<file path="config.mk">
export PLATFORM = asap7
export DESIGN_NAME = png_pixel_packer
export DESIGN_NICKNAME = d
export VERILOG_FILES = /design/src/rtl/png_pixel_packer.sv
export SDC_FILE = /design/constraint.sdc
export NUM_CORES = 2
export LEC_CHECK = 0
export BUFFER_PORTS_ARGS = -buffer_cell BUFx3_ASAP7_75t_R
export CAP_MARGIN = 20
export CORE_ASPECT_RATIO = 1.1
export CORE_UTILIZATION = 40
export CORNER = WC
export DETAILED_ROUTE_END_ITERATION = 10
export PLACE_DENSITY = 0.58
export SKIP_LAST_GASP = 1
export SYNTH_ARGS = -nofsm -noshare
export SYNTH_HDL_FRONTEND = slang
export SYNTH_SLANG_ARGS = --single-unit
</file>
<file path="constraint.sdc">
# times in ps, capacitances in fF
create_clock -name clk -period 840 [get_ports clk]
set_clock_uncertainty 15 [all_clocks]
set_input_delay 0 -clock clk [delete_from_list [all_inputs] [get_ports clk]]
set_output_delay 0 -clock clk [all_outputs]
set_load 1 [all_outputs]
</file>
<file path="src/rtl/png_pixel_packer.sv">
// png_pixel_packer: absorbs an unthrottled pixel stream in a FIFO, tags line/frame position and packs
// PIX_PER_BEAT pixels per valid/ready beat. Define PNG_PACK_EOF_EN to add frame-end tagging (oeof).
module png_pixel_packer #(
    parameter int unsigned PIX_PER_BEAT = 2,
    parameter int unsigned FIFO_DEPTH   = 64,
    parameter int unsigned OUT_CH       = 4
) (
    input  logic                             clk,
    input  logic                             rstn,
    input  logic                             newframe,
    input  logic [1:0]                       colortype,
    input  logic [13:0]                      width,
    input  logic [31:0]                      height,
    input  logic                             ivalid,
    input  logic [7:0]                       ipixelr,
    input  logic [7:0]                       ipixelg,
    input  logic [7:0]                       ipixelb,
    input  logic [7:0]                       ipixela,
    output logic                             almost_full,
    output logic                             overflow,
    output logic                             ovalid,
    input  logic                             oready,
    output logic [PIX_PER_BEAT*OUT_CH*8-1:0] odata,
    output logic [PIX_PER_BEAT-1:0]          okeep,
    output logic                             osof,
    output logic                             oeol
`ifdef PNG_PACK_EOF_EN
    ,
    output logic                             oeof
`endif
);

    localparam int unsigned PW   = OUT_CH * 8;
    localparam int unsigned AW   = $clog2(FIFO_DEPTH);
    localparam int unsigned CNTW = AW + 1;
    localparam int unsigned CW   = $clog2(PIX_PER_BEAT + 1);
`ifdef PNG_PACK_EOF_EN
    localparam int unsigned TW   = 3;
`else
    localparam int unsigned TW   = 2;
`endif
    localparam int unsigned EW   = PW + TW;

    // Input-side position tracking
    logic [13:0]     width_q, x_q, x_d, eff_w, eff_x;
    logic [1:0]      colortype_q;
    logic            sof_pend_q, sof_pend_d, eff_sof;
    logic            overflow_q, overflow_d;
    logic            tag_eol, tag_eof, push, drop, fifo_full, fifo_empty;
    logic [31:0]     pix32;
    logic [EW-1:0]   wr_entry;
`ifdef PNG_PACK_EOF_EN
    logic [31:0]     height_q, y_q, y_d, eff_y, eff_h;
    logic            done_q, done_d, eff_done;
`endif

    // FIFO storage and pointers
    logic [EW-1:0]   mem_q [FIFO_DEPTH];
    logic [AW-1:0]   wr_ptr_q, rd_ptr_q;
    logic [CNTW-1:0] count_q, count_d;
    logic [EW-1:0]   head;
    logic [PW-1:0]   head_data;
    logic            head_sof, head_eol, head_eof;
    logic            almost_full_q;

    // Packer state: accumulating lanes plus the registered output beat
    logic [PIX_PER_BEAT-1:0][PW-1:0] acc_q, acc_d, new_lanes, data_q, data_d;
    logic [CW-1:0]                   acc_cnt_q, acc_cnt_d, new_cnt;
    logic                            acc_sof_q, acc_sof_d;
    logic [PIX_PER_BEAT-1:0]         keep_q, keep_d;
    logic                            ovalid_q, ovalid_d, sof_q, sof_d, eol_q, eol_d, eof_q, eof_d;
    logic                            out_free, flush, pop, close;
    logic                            unused_sig;

    function automatic logic [PIX_PER_BEAT-1:0] lane_mask(input logic [CW-1:0] n);
        lane_mask = '0;
        for (int unsigned i = 0; i < PIX_PER_BEAT; i++) lane_mask[i] = (CW'(i) < n);
    endfunction

    // Tagging: a newframe in the same cycle applies to the pixel it accompanies
    always_comb begin
        eff_w      = newframe ? width : width_q;
        eff_x      = newframe ? 14'd0 : x_q;
        eff_sof    = newframe | sof_pend_q;
        tag_eol    = (eff_w == 14'd0) || (eff_x == eff_w - 14'd1);
        fifo_full  = (count_q == CNTW'(FIFO_DEPTH));
        fifo_empty = (count_q == '0);
`ifdef PNG_PACK_EOF_EN
        eff_y      = newframe ? 32'd0 : y_q;
        eff_h      = newframe ? height : height_q;
        eff_done   = newframe ? 1'b0 : done_q;
        tag_eof    = tag_eol && (eff_y == eff_h - 32'd1);
        push       = ivalid && !fifo_full && !eff_done;
`else
        tag_eof    = 1'b0;
        push       = ivalid && !fifo_full;
`endif
        drop       = ivalid && !push;
        x_d        = eff_x;
        sof_pend_d = eff_sof;
        if (push) begin
            x_d        = tag_eol ? 14'd0 : eff_x + 14'd1;
            sof_pend_d = 1'b0;
        end
`ifdef PNG_PACK_EOF_EN
        y_d    = eff_y;
        done_d = eff_done;
        if (push) begin
            if (tag_eol) y_d = eff_y + 32'd1;
            done_d = tag_eof;
        end
`endif
        overflow_d = newframe ? drop : (overflow_q | drop);
        pix32      = {ipixela, ipixelb, ipixelg, ipixelr};
`ifdef PNG_PACK_EOF_EN
        wr_entry   = {tag_eof, tag_eol, eff_sof, PW'(pix32)};
`else
        wr_entry   = {tag_eol, eff_sof, PW'(pix32)};
`endif
    end

    always_ff @(posedge clk) begin
        if (push) mem_q[wr_ptr_q] <= wr_entry;
    end

    always_comb begin
        head      = mem_q[rd_ptr_q];
        head_data = head[PW-1:0];
        head_sof  = head[PW];
        head_eol  = head[PW+1];
`ifdef PNG_PACK_EOF_EN
        head_eof  = head[PW+2];
`else
        head_eof  = 1'b0;
`endif
    end

    // Packing: a sof pixel meeting an open beat first flushes that beat without popping
    always_comb begin
        out_free  = !ovalid_q || oready;
        flush     = !fifo_empty && out_free && head_sof && (acc_cnt_q != '0);
        pop       = !fifo_empty && out_free && !flush;
        new_cnt   = acc_cnt_q + CW'(1);
        new_lanes = acc_q;
        for (int unsigned i = 0; i < PIX_PER_BEAT; i++) begin
            if (CW'(i) == acc_cnt_q) new_lanes[i] = head_data;
        end
        close     = pop && ((new_cnt == CW'(PIX_PER_BEAT)) || head_eol);
        count_d   = count_q + CNTW'(push) - CNTW'(pop);

        acc_d     = acc_q;
        acc_cnt_d = acc_cnt_q;
        acc_sof_d = acc_sof_q;
        ovalid_d  = ovalid_q && !oready;
        data_d    = data_q;
        keep_d    = keep_q;
        sof_d     = sof_q;
        eol_d     = eol_q;
        eof_d     = eof_q;
        if (flush) begin
            ovalid_d  = 1'b1;
            data_d    = acc_q;
            keep_d    = lane_mask(acc_cnt_q);
            sof_d     = acc_sof_q;
            eol_d     = 1'b0;
            eof_d     = 1'b0;
            acc_d     = '0;
            acc_cnt_d = '0;
            acc_sof_d = 1'b0;
        end else if (close) begin
            ovalid_d  = 1'b1;
            data_d    = new_lanes;
            keep_d    = lane_mask(new_cnt);
            sof_d     = (acc_cnt_q == '0) ? head_sof : acc_sof_q;
            eol_d     = head_eol;
            eof_d     = head_eof;
            acc_d     = '0;
            acc_cnt_d = '0;
            acc_sof_d = 1'b0;
        end else if (pop) begin
            acc_d     = new_lanes;
            acc_cnt_d = new_cnt;
            acc_sof_d = (acc_cnt_q == '0) ? head_sof : acc_sof_q;
        end
    end

    always_ff @(posedge clk or negedge rstn) begin
        if (!rstn) begin
            width_q       <= '0;
            x_q           <= '0;
            colortype_q   <= '0;
            sof_pend_q    <= 1'b0;
            overflow_q    <= 1'b0;
            wr_ptr_q      <= '0;
            rd_ptr_q      <= '0;
            count_q       <= '0;
            almost_full_q <= 1'b0;
            acc_q         <= '0;
            acc_cnt_q     <= '0;
            acc_sof_q     <= 1'b0;
            ovalid_q      <= 1'b0;
            data_q        <= '0;
            keep_q        <= '0;
            sof_q         <= 1'b0;
            eol_q         <= 1'b0;
            eof_q         <= 1'b0;
        end else begin
            if (newframe) begin
                width_q     <= width;
                colortype_q <= colortype;
            end
            x_q           <= x_d;
            sof_pend_q    <= sof_pend_d;
            overflow_q    <= overflow_d;
            if (push) wr_ptr_q <= wr_ptr_q + AW'(1);
            if (pop)  rd_ptr_q <= rd_ptr_q + AW'(1);
            count_q       <= count_d;
            almost_full_q <= (count_d >= CNTW'(FIFO_DEPTH - 8));
            acc_q         <= acc_d;
            acc_cnt_q     <= acc_cnt_d;
            acc_sof_q     <= acc_sof_d;
            ovalid_q      <= ovalid_d;
            data_q        <= data_d;
            keep_q        <= keep_d;
            sof_q         <= sof_d;
            eol_q         <= eol_d;
            eof_q         <= eof_d;
        end
    end

`ifdef PNG_PACK_EOF_EN
    always_ff @(posedge clk or negedge rstn) begin
        if (!rstn) begin
            height_q <= '0;
            y_q      <= '0;
            done_q   <= 1'b0;
        end else begin
            if (newframe) height_q <= height;
            y_q    <= y_d;
            done_q <= done_d;
        end
    end

    assign oeof       = eof_q;
    assign unused_sig = ^{colortype_q, eof_d};
`else
    assign unused_sig = ^{colortype_q, height, tag_eof, head_eof, eof_q};
`endif

    assign almost_full = almost_full_q;
    assign overflow    = overflow_q;
    assign ovalid      = ovalid_q;
    assign odata       = data_q;
    assign okeep       = keep_q;
    assign osof        = sof_q;
    assign oeol        = eol_q;

endmodule

</file>
<file path="asap7_excerpts/config.mk">
# From asap7/config.mk (excerpt)
# A value set with ?= is a default, which the design's own settings replace.
export DONT_USE_CELLS          = *x1p*_ASAP7* *xp*_ASAP7*
export DONT_USE_CELLS          += SDF* ICG*
export MIN_ROUTING_LAYER       ?= M2
export MIN_CLK_ROUTING_LAYER   ?= M4
export MAX_ROUTING_LAYER       ?= M7
</file>
<file path="asap7_excerpts/tech.lef">
# From asap7/lef/asap7_tech_1x_201209.lef (excerpt)
LAYER M1
  TYPE ROUTING ;
  DIRECTION VERTICAL ;
  PITCH 0.036 ;
  WIDTH 0.018 ;
END M1
LAYER M2
  TYPE ROUTING ;
  DIRECTION HORIZONTAL ;
  WIDTH 0.018 ;
  PITCH 0.045 0.036 ;
END M2
LAYER M3
  TYPE ROUTING ;
  DIRECTION VERTICAL ;
  PITCH 0.036 ;
  WIDTH 0.018 ;
END M3
LAYER M4
  TYPE ROUTING ;
  DIRECTION HORIZONTAL ;
  PITCH 0.048 ;
  WIDTH 0.024 ;
END M4
LAYER M5
  TYPE ROUTING ;
  DIRECTION VERTICAL ;
  PITCH 0.048 ;
  WIDTH 0.024 ;
END M5
LAYER M6
  TYPE ROUTING ;
  DIRECTION HORIZONTAL ;
  PITCH 0.064 ;
  WIDTH 0.032 ;
END M6
LAYER M7
  TYPE ROUTING ;
  DIRECTION VERTICAL ;
  PITCH 0.064 ;
  WIDTH 0.032 ;
  TYPE ROUTING ;
  DIRECTION VERTICAL ;
END M7
# From asap7/lef/asap7sc7p5t_28_R_1x_220121a.lef (excerpt)
SITE asap7sc7p5t
  CLASS CORE ;
  SIZE 0.054 BY 0.270 ;
END asap7sc7p5t
</file>
<file path="asap7_excerpts/setRC.tcl">
# From asap7/setRC.tcl (excerpt)
# Resistance in kohm and capacitance in fF, per um of wire. Final timing uses extracted values instead.
set_layer_rc -layer M2 -resistance 4.62311E-02 -capacitance 1.84542E-01
set_layer_rc -layer M3 -resistance 3.63251E-02 -capacitance 1.53955E-01
set_layer_rc -layer M4 -resistance 2.03083E-02 -capacitance 1.89434E-01
set_layer_rc -layer M5 -resistance 1.93005E-02 -capacitance 1.71593E-01
set_layer_rc -layer M6 -resistance 1.18619E-02 -capacitance 1.76146E-01
set_layer_rc -layer M7 -resistance 1.25311E-02 -capacitance 1.47030E-01
set_wire_rc -signal -resistance 3.23151E-02 -capacitance 1.73323E-01
set_wire_rc -clock -resistance 5.13971E-02 -capacitance 1.44549E-01
</file>
<file path="asap7_excerpts/cells.lib">
/* An excerpt, not the whole library; the values are those that the flow read. It holds, for a
   selection of cell families, the type with the most instances after synthesis. It also covers part
   of the worst setup path after synthesis. Some of that path's arcs have their delay table, with
   only the index points near the path's slews and loads. All files have the units and conditions of
   the first. Other cells, attributes and tables are omitted. */
/* asap7/lib/NLDM/asap7sc7p5t_AO_RVT_SS_nldm_211120.lib.gz */
library (asap7sc7p5t_AO_RVT_SS_nldm_211120) {
  delay_model : table_lookup;
  capacitive_load_unit (1,ff);
  leakage_power_unit : "1pW";
  time_unit : "1ps";
  voltage_unit : "1V";
  input_threshold_pct_fall : 50;
  input_threshold_pct_rise : 50;
  nom_temperature : 100;
  nom_voltage : 0.63;
  output_threshold_pct_fall : 50;
  output_threshold_pct_rise : 50;
  slew_lower_threshold_pct_fall : 10;
  slew_lower_threshold_pct_rise : 10;
  slew_upper_threshold_pct_fall : 90;
  slew_upper_threshold_pct_rise : 90;
  operating_conditions (PVT_0P63V_100C) {
    process : 1;
    temperature : 100;
    voltage : 0.63;
  }
  lu_table_template (delay_template_7x7_x1) {
    variable_1 : input_net_transition;
    variable_2 : total_output_net_capacitance;
  }
  cell (AO21x1_ASAP7_75t_R) {
    area : 0.08748;
    leakage_power () {
      value : 1595.57;
    }
    pin (Y) {
      direction : output;
      function : "(A1 * A2) + (B)";
    }
    pin (A1) {
      direction : input;
      capacitance : 0.514506;
    }
    pin (A2) {
      direction : input;
      capacitance : 0.528252;
    }
    pin (B) {
      direction : input;
      capacitance : 0.529141;
    }
  }
  cell (AO31x2_ASAP7_75t_R) {
    area : 0.23328;
    pin (Y) {
      direction : output;
      function : "(A1 * A2 * A3) + (B)";
      timing () {
        related_pin : "A3";
        timing_sense : positive_unate;
        timing_type : combinational;
        cell_rise (delay_template_7x7_x1) {
          index_1 ("5, 10, 20");
          index_2 ("1.44, 2.88");
          values ( \
            "30.6873, 36.4811", \
            "31.8688, 37.6596", \
            "33.9898, 39.7549" \
          );
        }
      }
    }
    pin (A1) {
      direction : input;
      capacitance : 1.02485;
    }
    pin (A2) {
      direction : input;
      capacitance : 0.952211;
    }
    pin (A3) {
      direction : input;
      capacitance : 0.942882;
    }
    pin (B) {
      direction : input;
      capacitance : 0.85922;
    }
  }
}
/* asap7/lib/NLDM/asap7sc7p5t_INVBUF_RVT_SS_nldm_220122.lib.gz */
library (asap7sc7p5t_INVBUF_RVT_SS_nldm_211120) {
  lu_table_template (delay_template_7x7_x1) {
    variable_1 : input_net_transition;
    variable_2 : total_output_net_capacitance;
  }
  cell (BUFx2_ASAP7_75t_R) {
    area : 0.0729;
    pin (Y) {
      direction : output;
      function : "A";
      timing () {
        related_pin : "A";
        timing_sense : positive_unate;
        timing_type : combinational;
        cell_fall (delay_template_7x7_x1) {
          index_1 ("40, 80");
          index_2 ("5.76, 11.52, 23.04");
          values ( \
            "52.5143, 66.8659, 94.9252", \
            "64.2226, 78.8034, 106.827" \
          );
        }
      }
    }
    pin (A) {
      direction : input;
      capacitance : 0.5065;
    }
  }
  cell (INVx1_ASAP7_75t_R) {
    area : 0.04374;
    leakage_power () {
      value : 707.158;
    }
    pin (Y) {
      direction : output;
      function : "!A";
      timing () {
        related_pin : "A";
        timing_sense : negative_unate;
        timing_type : combinational;
        cell_fall (delay_template_7x7_x1) {
          index_1 ("10, 20");
          index_2 ("0.72, 1.44, 2.88");
          values ( \
            "10.0385, 13.475, 20.5114", \
            "13.3213, 17.2632, 24.2587" \
          );
        }
      }
    }
    pin (A) {
      direction : input;
      capacitance : 0.578766;
    }
  }
}
/* asap7/lib/NLDM/asap7sc7p5t_SEQ_RVT_SS_nldm_220123.lib */
library (asap7sc7p5t_SEQ_RVT_SS_nldm_220123) {
  cell (DFFHQNx1_ASAP7_75t_R) {
    area : 0.2916;
    leakage_power () {
      value : 3148.24;
    }
    pin (QN) {
      direction : output;
      function : "IQN";
    }
    pin (CLK) {
      direction : input;
      capacitance : 0.446638;
    }
    pin (D) {
      direction : input;
      capacitance : 0.524726;
    }
    ff (IQN,IQNN) {
      clocked_on : "CLK";
      next_state : "!D";
    }
  }
}
/* asap7/lib/NLDM/asap7sc7p5t_SIMPLE_RVT_SS_nldm_211120.lib.gz */
library (asap7sc7p5t_SIMPLE_RVT_SS_nldm_211120) {
  lu_table_template (delay_template_7x7_x1) {
    variable_1 : input_net_transition;
    variable_2 : total_output_net_capacitance;
  }
  cell (AND2x2_ASAP7_75t_R) {
    area : 0.08748;
    pin (Y) {
      direction : output;
      function : "(A * B)";
      timing () {
        related_pin : "B";
        timing_sense : positive_unate;
        timing_type : combinational;
        cell_rise (delay_template_7x7_x1) {
          index_1 ("40, 80, 160");
          index_2 ("2.88, 5.76, 11.52");
          values ( \
            "44.7979, 54.791, 73.6516", \
            "54.1786, 64.3634, 83.3068", \
            "67.081, 77.093, 96.362" \
          );
        }
      }
    }
    pin (A) {
      direction : input;
      capacitance : 0.447496;
    }
    pin (B) {
      direction : input;
      capacitance : 0.490388;
    }
  }
  cell (NAND2x1_ASAP7_75t_R) {
    area : 0.08748;
    leakage_power () {
      value : 1019.9;
    }
    pin (Y) {
      direction : output;
      function : "(!A) + (!B)";
    }
    pin (A) {
      direction : input;
      capacitance : 0.924899;
    }
    pin (B) {
      direction : input;
      capacitance : 0.924444;
    }
  }
  cell (NOR2x1_ASAP7_75t_R) {
    area : 0.08748;
    leakage_power () {
      value : 1352.53;
    }
    pin (Y) {
      direction : output;
      function : "(!A * !B)";
    }
    pin (A) {
      direction : input;
      capacitance : 0.940205;
    }
    pin (B) {
      direction : input;
      capacitance : 0.955654;
    }
  }
  cell (OR4x1_ASAP7_75t_R) {
    area : 0.10206;
    pin (Y) {
      direction : output;
      function : "(A) + (B) + (C) + (D)";
      timing () {
        related_pin : "A";
        timing_sense : positive_unate;
        timing_type : combinational;
        cell_rise (delay_template_7x7_x1) {
          index_1 ("40, 80, 160");
          index_2 ("0.72, 1.44, 2.88");
          values ( \
            "30.2789, 35.2471, 44.6153", \
            "37.6772, 42.6706, 52.1633", \
            "47.3006, 52.4824, 62.024" \
          );
        }
      }
    }
    pin (A) {
      direction : input;
      capacitance : 0.553988;
    }
    pin (B) {
      direction : input;
      capacitance : 0.50988;
    }
    pin (C) {
      direction : input;
      capacitance : 0.505853;
    }
    pin (D) {
      direction : input;
      capacitance : 0.524946;
    }
  }
}
</file>
**Cells and area after synthesis, for the excerpt's cell types**

Instances and area:

| cell | count | area of all instances (um2) |
|---|---|---|
| AO21x1 | 2,207 | 193.068 |
| DFFHQNx1 | 2,176 | 634.522 |
| INVx1 | 1,234 | 53.975 |
| NAND2x1 | 1,213 | 106.113 |
| NOR2x1 | 1,182 | 103.401 |
| BUFx2 | 1,163 | 84.783 |
| AND2x2 | 1,075 | 94.041 |
| OR4x1 | 17 | 1.735 |
| AO31x2 | 1 | 0.233 |
| types not in the excerpt (31) | 2,760 | 339.583 |
| total | 13,028 | 1,611.454 |

**Slew, load and delay along the worst setup path after synthesis**

No wires, ideal clock.

- Path kind: reg2reg
- Clock arrival at the launching flip-flop: 0.0 ps

Arc by arc:

| cell | pins | edge in and out | slew at the input (ps) | output load (fF) | arc delay (ps) |
|---|---|---|---|---|---|
| DFFASRHQNx1 | CLK to QN | rise to fall | 0.0 | 1.60 | 89.4 |
| BUFx2 | A to Y | fall to fall | 46.6 | 8.73 | 61.9 |
| BUFx2 | A to Y | fall to fall | 50.2 | 7.35 | 59.5 |
| OA211x2 | A1 to Y | fall to fall | 43.7 | 0.51 | 53.8 |
| OA33x2 | B1 to Y | fall to fall | 19.7 | 0.76 | 57.6 |
| AOI211x1 | A1 to Y | fall to rise | 23.2 | 1.57 | 32.0 |
| OR4x1 | C to Y | rise to rise | 51.1 | 4.31 | 58.5 |
| AND2x2 | B to Y | rise to rise | 66.0 | 3.98 | 54.8 |
| XNOR2x2 | B to Y | rise to fall | 37.1 | 1.26 | 59.9 |
| AND2x2 | B to Y | fall to fall | 18.1 | 1.84 | 34.3 |
| FAx1 | B to CON | fall to rise | 17.6 | 2.34 | 56.0 |
| OR4x1 | A to Y | rise to rise | 103.6 | 0.58 | 39.5 |
| INVx1 | A to Y | rise to fall | 16.3 | 0.96 | 13.3 |
| AO21x1 | B to Y | fall to fall | 14.0 | 0.77 | 33.8 |
| XNOR2x2 | B to Y | fall to rise | 17.4 | 1.06 | 44.6 |
| OA21x2 | B to Y | rise to rise | 18.3 | 0.94 | 32.8 |
| AO31x2 | A3 to Y | rise to rise | 16.0 | 0.53 | 29.5 |

- Data arrival time: 811.3 ps
- Required time: 790.6 ps
- Slack: -20.7 ps

==> summary.md <==
| Metric | Value |
|---|---|
| Normalized max-slew margin | `-3.98%` |
| DRC viols | `0` |
| CTS tree | `built` |
| Seq/Total Area, Yosys | `43.8%` |
| Die H | `68.6 µm` |
| Crit-path cells | `BUFx3 -> BUFx16f -> BUFx6f -> BUFx6f -> NAND2x1 -> OA211x2 -> OR3x1 -> AND3x1 -> OR3x1 -> OA21x2 -> AO21x1 -> OA21x2 -> AND2x2 -> AO21x1` |
| Status | `complete, but fails checks` |
| Area fraction in compound gates after synthesis | `22.2%` |
| Top Family by Delay on Critical Path | `buffers and inverters` |
| Synth unique cells | `40` |
| Post-Syn Instances | `13028` |
| Worst Setup SP | `rd_ptr_q[0]$_DFFE_PN0P_` |
| Clock Tree Root | `BUFx16f` |
| Starting Density | `40.1%` |
| Drt initial violations | `between 3000 and 4000` |
| Required time of the critical path | `~1000 ps` |
| Max VDD drop | `between 3000 and 4000 µV` |
| Max Clk Rate | `1.13 GHz` |
| FP Rows | `246` |
| Worst hold start | `ipixelr[7]` |
| Worst hold slack | `roughly 19 ps` |
| Final Critical Period | `~900 ps` |
| Placed instance area | `1610 µm²` |
| Vias in the first global route | `99870` |
| Remaining antenna violation count | `0` |
| Total Power | `14.1 mW` |
| Power density cells | `8220 nW/µm²` |
| Leakage | `~21000 nW` |
| FF-to-FF setup slack | `-46 ps` |
| Share of post-route cells with drive strength above 1 | `27.9%` |
| Worst path arrival time | `1021 ps` |
| Largest family of logic cells by synthesized area | `simple AND/OR/NAND/NOR gates` |
| Port bufs | `121` |
| Area Growth Syn to Fin | `6.22%` |
| Total number of vias | `around 120k` |
| Synthesized area per cell | `0.124 µm²` |
| Sum of buffers and inverters on the critical path | `4` |
| First-pass GRT wire length | `65500 µm` |
| Worst-Skew Late Latency | `between 150 and 200 ps` |
| Final worst path period share | `105%` |
| Chip width | `62.5 µm` |
| Max incr delay on CP | `about 94 ps` |
| Max-slew violations | `31` |
| Final hold viol count | `0` |
| DP Wirelength | `approximately 29000 µm` |
| Worst setup path endpoint | `odata[7]$_DFFE_PN0P_` |
| Synth Cell Area | `1610 µm²` |
| Worst R2R End | `odata[7]$_DFFE_PN0P_` |
| Final setup viols | `approximately 90` |
| Clock buffer depth | `4` |
| Synth Register Bits | `between 2000 and 2500` |
| Max stage delay cell, worst path | `DFFASRHQNx1` |
| DR WL/cell | `3.41 µm` |
| H-tree depth | `4` |
| Simple-Gate Fraction of Synth Area | `24.8%` |
| Diodes inserted | `0` |
| Overflow after GRT | `0` |
| Nets@finish | `13111` |
| Vias per cell | `8.45` |
| RSZ-0062 raised after global routing | `yes` |
| Total GRT Usage | `between 10% and 20%` |
| CP Depth | `14` |
| Worst Max-Slew Pin Slew | `between 300 and 400 ps` |
| Largest net degree at the start of global routing | `96` |
| Xor/xnor share of the synthesized area | `0.409%` |
| Overall routed net length | `47300 µm` |
| Max-cap violations | `0` |
| Worst Setup Path Type | `reg2reg` |
| CTS clk-pin slew, worst paths | `23 ps` |
| Violations in the final reports | `max-slew violations, negative setup slack` |
| CTS Buf Count | `136` |
| Design area | `approximately 1700 µm²` |
| Startpoint Class | `flip-flop` |
| Drt pass-1 iters | `4` |
| Die area | `4290 µm²` |
| Reg2reg start | `rd_ptr_q[0]$_DFFE_PN0P_` |
| Synth Warn # | `1` |
| Adder-Cell Fraction of Synth Area | `0.0127%` |
| Ports | `156` |
| Placer congestion estimate | `~0.59` |
| R2R depth | `14` |
| Core area | `about 4000 µm²` |
| Clk sinks | `2362` |
| Crit-path max FO | `46` |
| Element type at the critical path end | `flip-flop` |
| Worst setup margin | `-45.7 ps` |
| Hold crit path type | `in2reg` |
==> routing by layer <==
layer,wire (µm),global-route usage [%]
M4,5630,3.27
M6,32,0
M5,914,1.67
M7,15,0.0293
M3,22700,25.7
M2,18000,30.5
==> flip-flops by register name, indices dropped and copies added (netlist names) <==
name,flops
overflow,1
sof_pend_q,1
osof,1
okeep,2
width_q,14
ovalid,1
x_q,14
rd_ptr_q,6
wr_ptr_q,6
odata,64
mem_q,2176
acc_cnt_q,2
acc_sof_q,1
almost_full,1
count_q,7
oeol,1
acc_q,64
==> tightest hold or removal path, cell delays in order <==
cell and delay (ps):
BUFx2 23, BUFx2 26, BUFx2 26, BUFx3 34, BUFx3 59, AO21x1 47
==> Yosys cell counts <==
master       count  area, µm²
AND2x2        1075       94.0
AND3x1         271       23.7
AND4x1           7      0.714
AND5x1           2      0.233
AO21x1        2207        193
AO221x1         32       4.67
AO222x2          1      0.175
AO22x1          34       4.46
AO31x2           1      0.233
AO32x1           4      0.467
AOI211x1         3      0.525
AOI21x1         17       1.98
BUFx2         1163       84.8
BUFx3           45       3.94
BUFx4            1      0.102
BUFx4f           4      0.467
BUFx6f           1      0.146
DFFASRHQNx1    186       70.5
DFFHQNx1      2176        635
FAx1             1      0.204
INVx1         1234       54.0
INVx2            1     0.0583
NAND2x1       1213        106
NAND3x1          2      0.321
NOR2x1        1182        103
NOR3x1           2      0.321
OA211x2       1080        126
OA21x2         210       21.4
OA221x2          1      0.233
OA33x2           6      0.875
OAI21x1         25       2.92
OAI22x1          1      0.146
OR2x2           90       7.87
OR3x1          689       60.3
OR4x1           17       1.74
OR5x1            2      0.233
TIEHIx1          1     0.0437
XNOR2x1          1      0.175
XNOR2x2         36       5.77
XOR2x2           4      0.642
==> worst min path at each step <==
| stage | endpoint | cells past startpoint | slack, ps |
|---|---|---|---|
| 2_1_floorplan | acc_cnt_q[0]$_DFFE_PN0P_ | 0 | -43 |
| 3_3_place_gp | width_q[12]$_DFF_PN0_ | 1 | 15 |
| 3_5_place_dp | width_q[0]$_DFF_PN0_ | 1 | 18 |
| 4_1_cts | mem_q[22][2]$_DFFE_PP_ | 5 | 0.4 |
| 5_1_grt | mem_q[52][13]$_DFFE_PP_ | 6 | 14 |
| 6_report | mem_q[22][7]$_DFFE_PP_ | 6 | 19 |
==> where the power goes <==
group / switching [mW] / internal [mW]
Clock: 0.944 / 1.51
Combinational: 3.08 / 3.25
Sequential: 0.617 / 4.64
==> cell type report <==
cell class / instances / area [µm²]
Inverter: 1235 / 54.3
Sequential cell: 2362 / 705
Timing Repair Buffer: 887 / 84.7
Multi-Input combinational cell: 8217 / 764
Fill cell: 19094 / 2310
Tie cell: 186 / 8.14
Clock inverter: 13 / 1.06
Clock buffer: 228 / 72.9
Tap cell: 740 / 21.6
==> layout by cell type (no fill, tap or decap), drive strengths merged, types with 32 or more instances in the layout <==
master / netlist / routed
AND2: 1075 / 1075
AND3: 271 / 271
AO21: 2207 / 2208
AO22: 34 / 34
AO221: 32 / 32
BUF: 1214 / 1115
DFFASRHQN: 186 / 186
DFFHQN: 2176 / 2176
INV: 1235 / 1248
NAND2: 1213 / 1213
NOR2: 1182 / 1182
OA21: 210 / 210
OA211: 1080 / 1080
OR2: 90 / 90
OR3: 689 / 689
TIEHI: 1 / 186
XNOR2: 37 / 37
==> cells by family (layout without fill, tap and decap cells) <==
| family | after synthesis | after routing |
|---|---|---|
| AOI/OAI and AO/OA | 3622 | 3623 |
| xor gates and xnor gates | 41 | 41 |
| adders and majority gates | 1 | 1 |
| buffers and inverters | 2449 | 2363 |
| DFF | 2362 | 2362 |
| other | 1 | 186 |
| and+or+nand+nor | 4552 | 4552 |
==> timing repair <==
action | CTS | global route
hold buffers | 284 | 0
setup endpoints to repair | 32 | 108
setup buffers | 0 | 21
gates cloned | 0 | 14
pin swaps | 0 | 26
endpoints found under the hold margin | 1611 | 0
==> through the flow <==
stage | util, % | worst slack [ps] | cells | setup TNS [ps]
2_1_floorplan | - | 0.0461 | 13213 | 0
3_3_place_gp | 40.0 | -13.7 | 13308 | -39.7
3_5_place_dp | 40.0 | -16.2 | 13308 | -38.2
4_1_cts | 42.4 | -10.4 | 13833 | -15.1
5_1_grt | 42.6 | -36.6 | 13868 | -529
6_report | 42.6 | -45.7 | 13868 | -1211
Note: power is estimated with default switching activity, not from simulation.
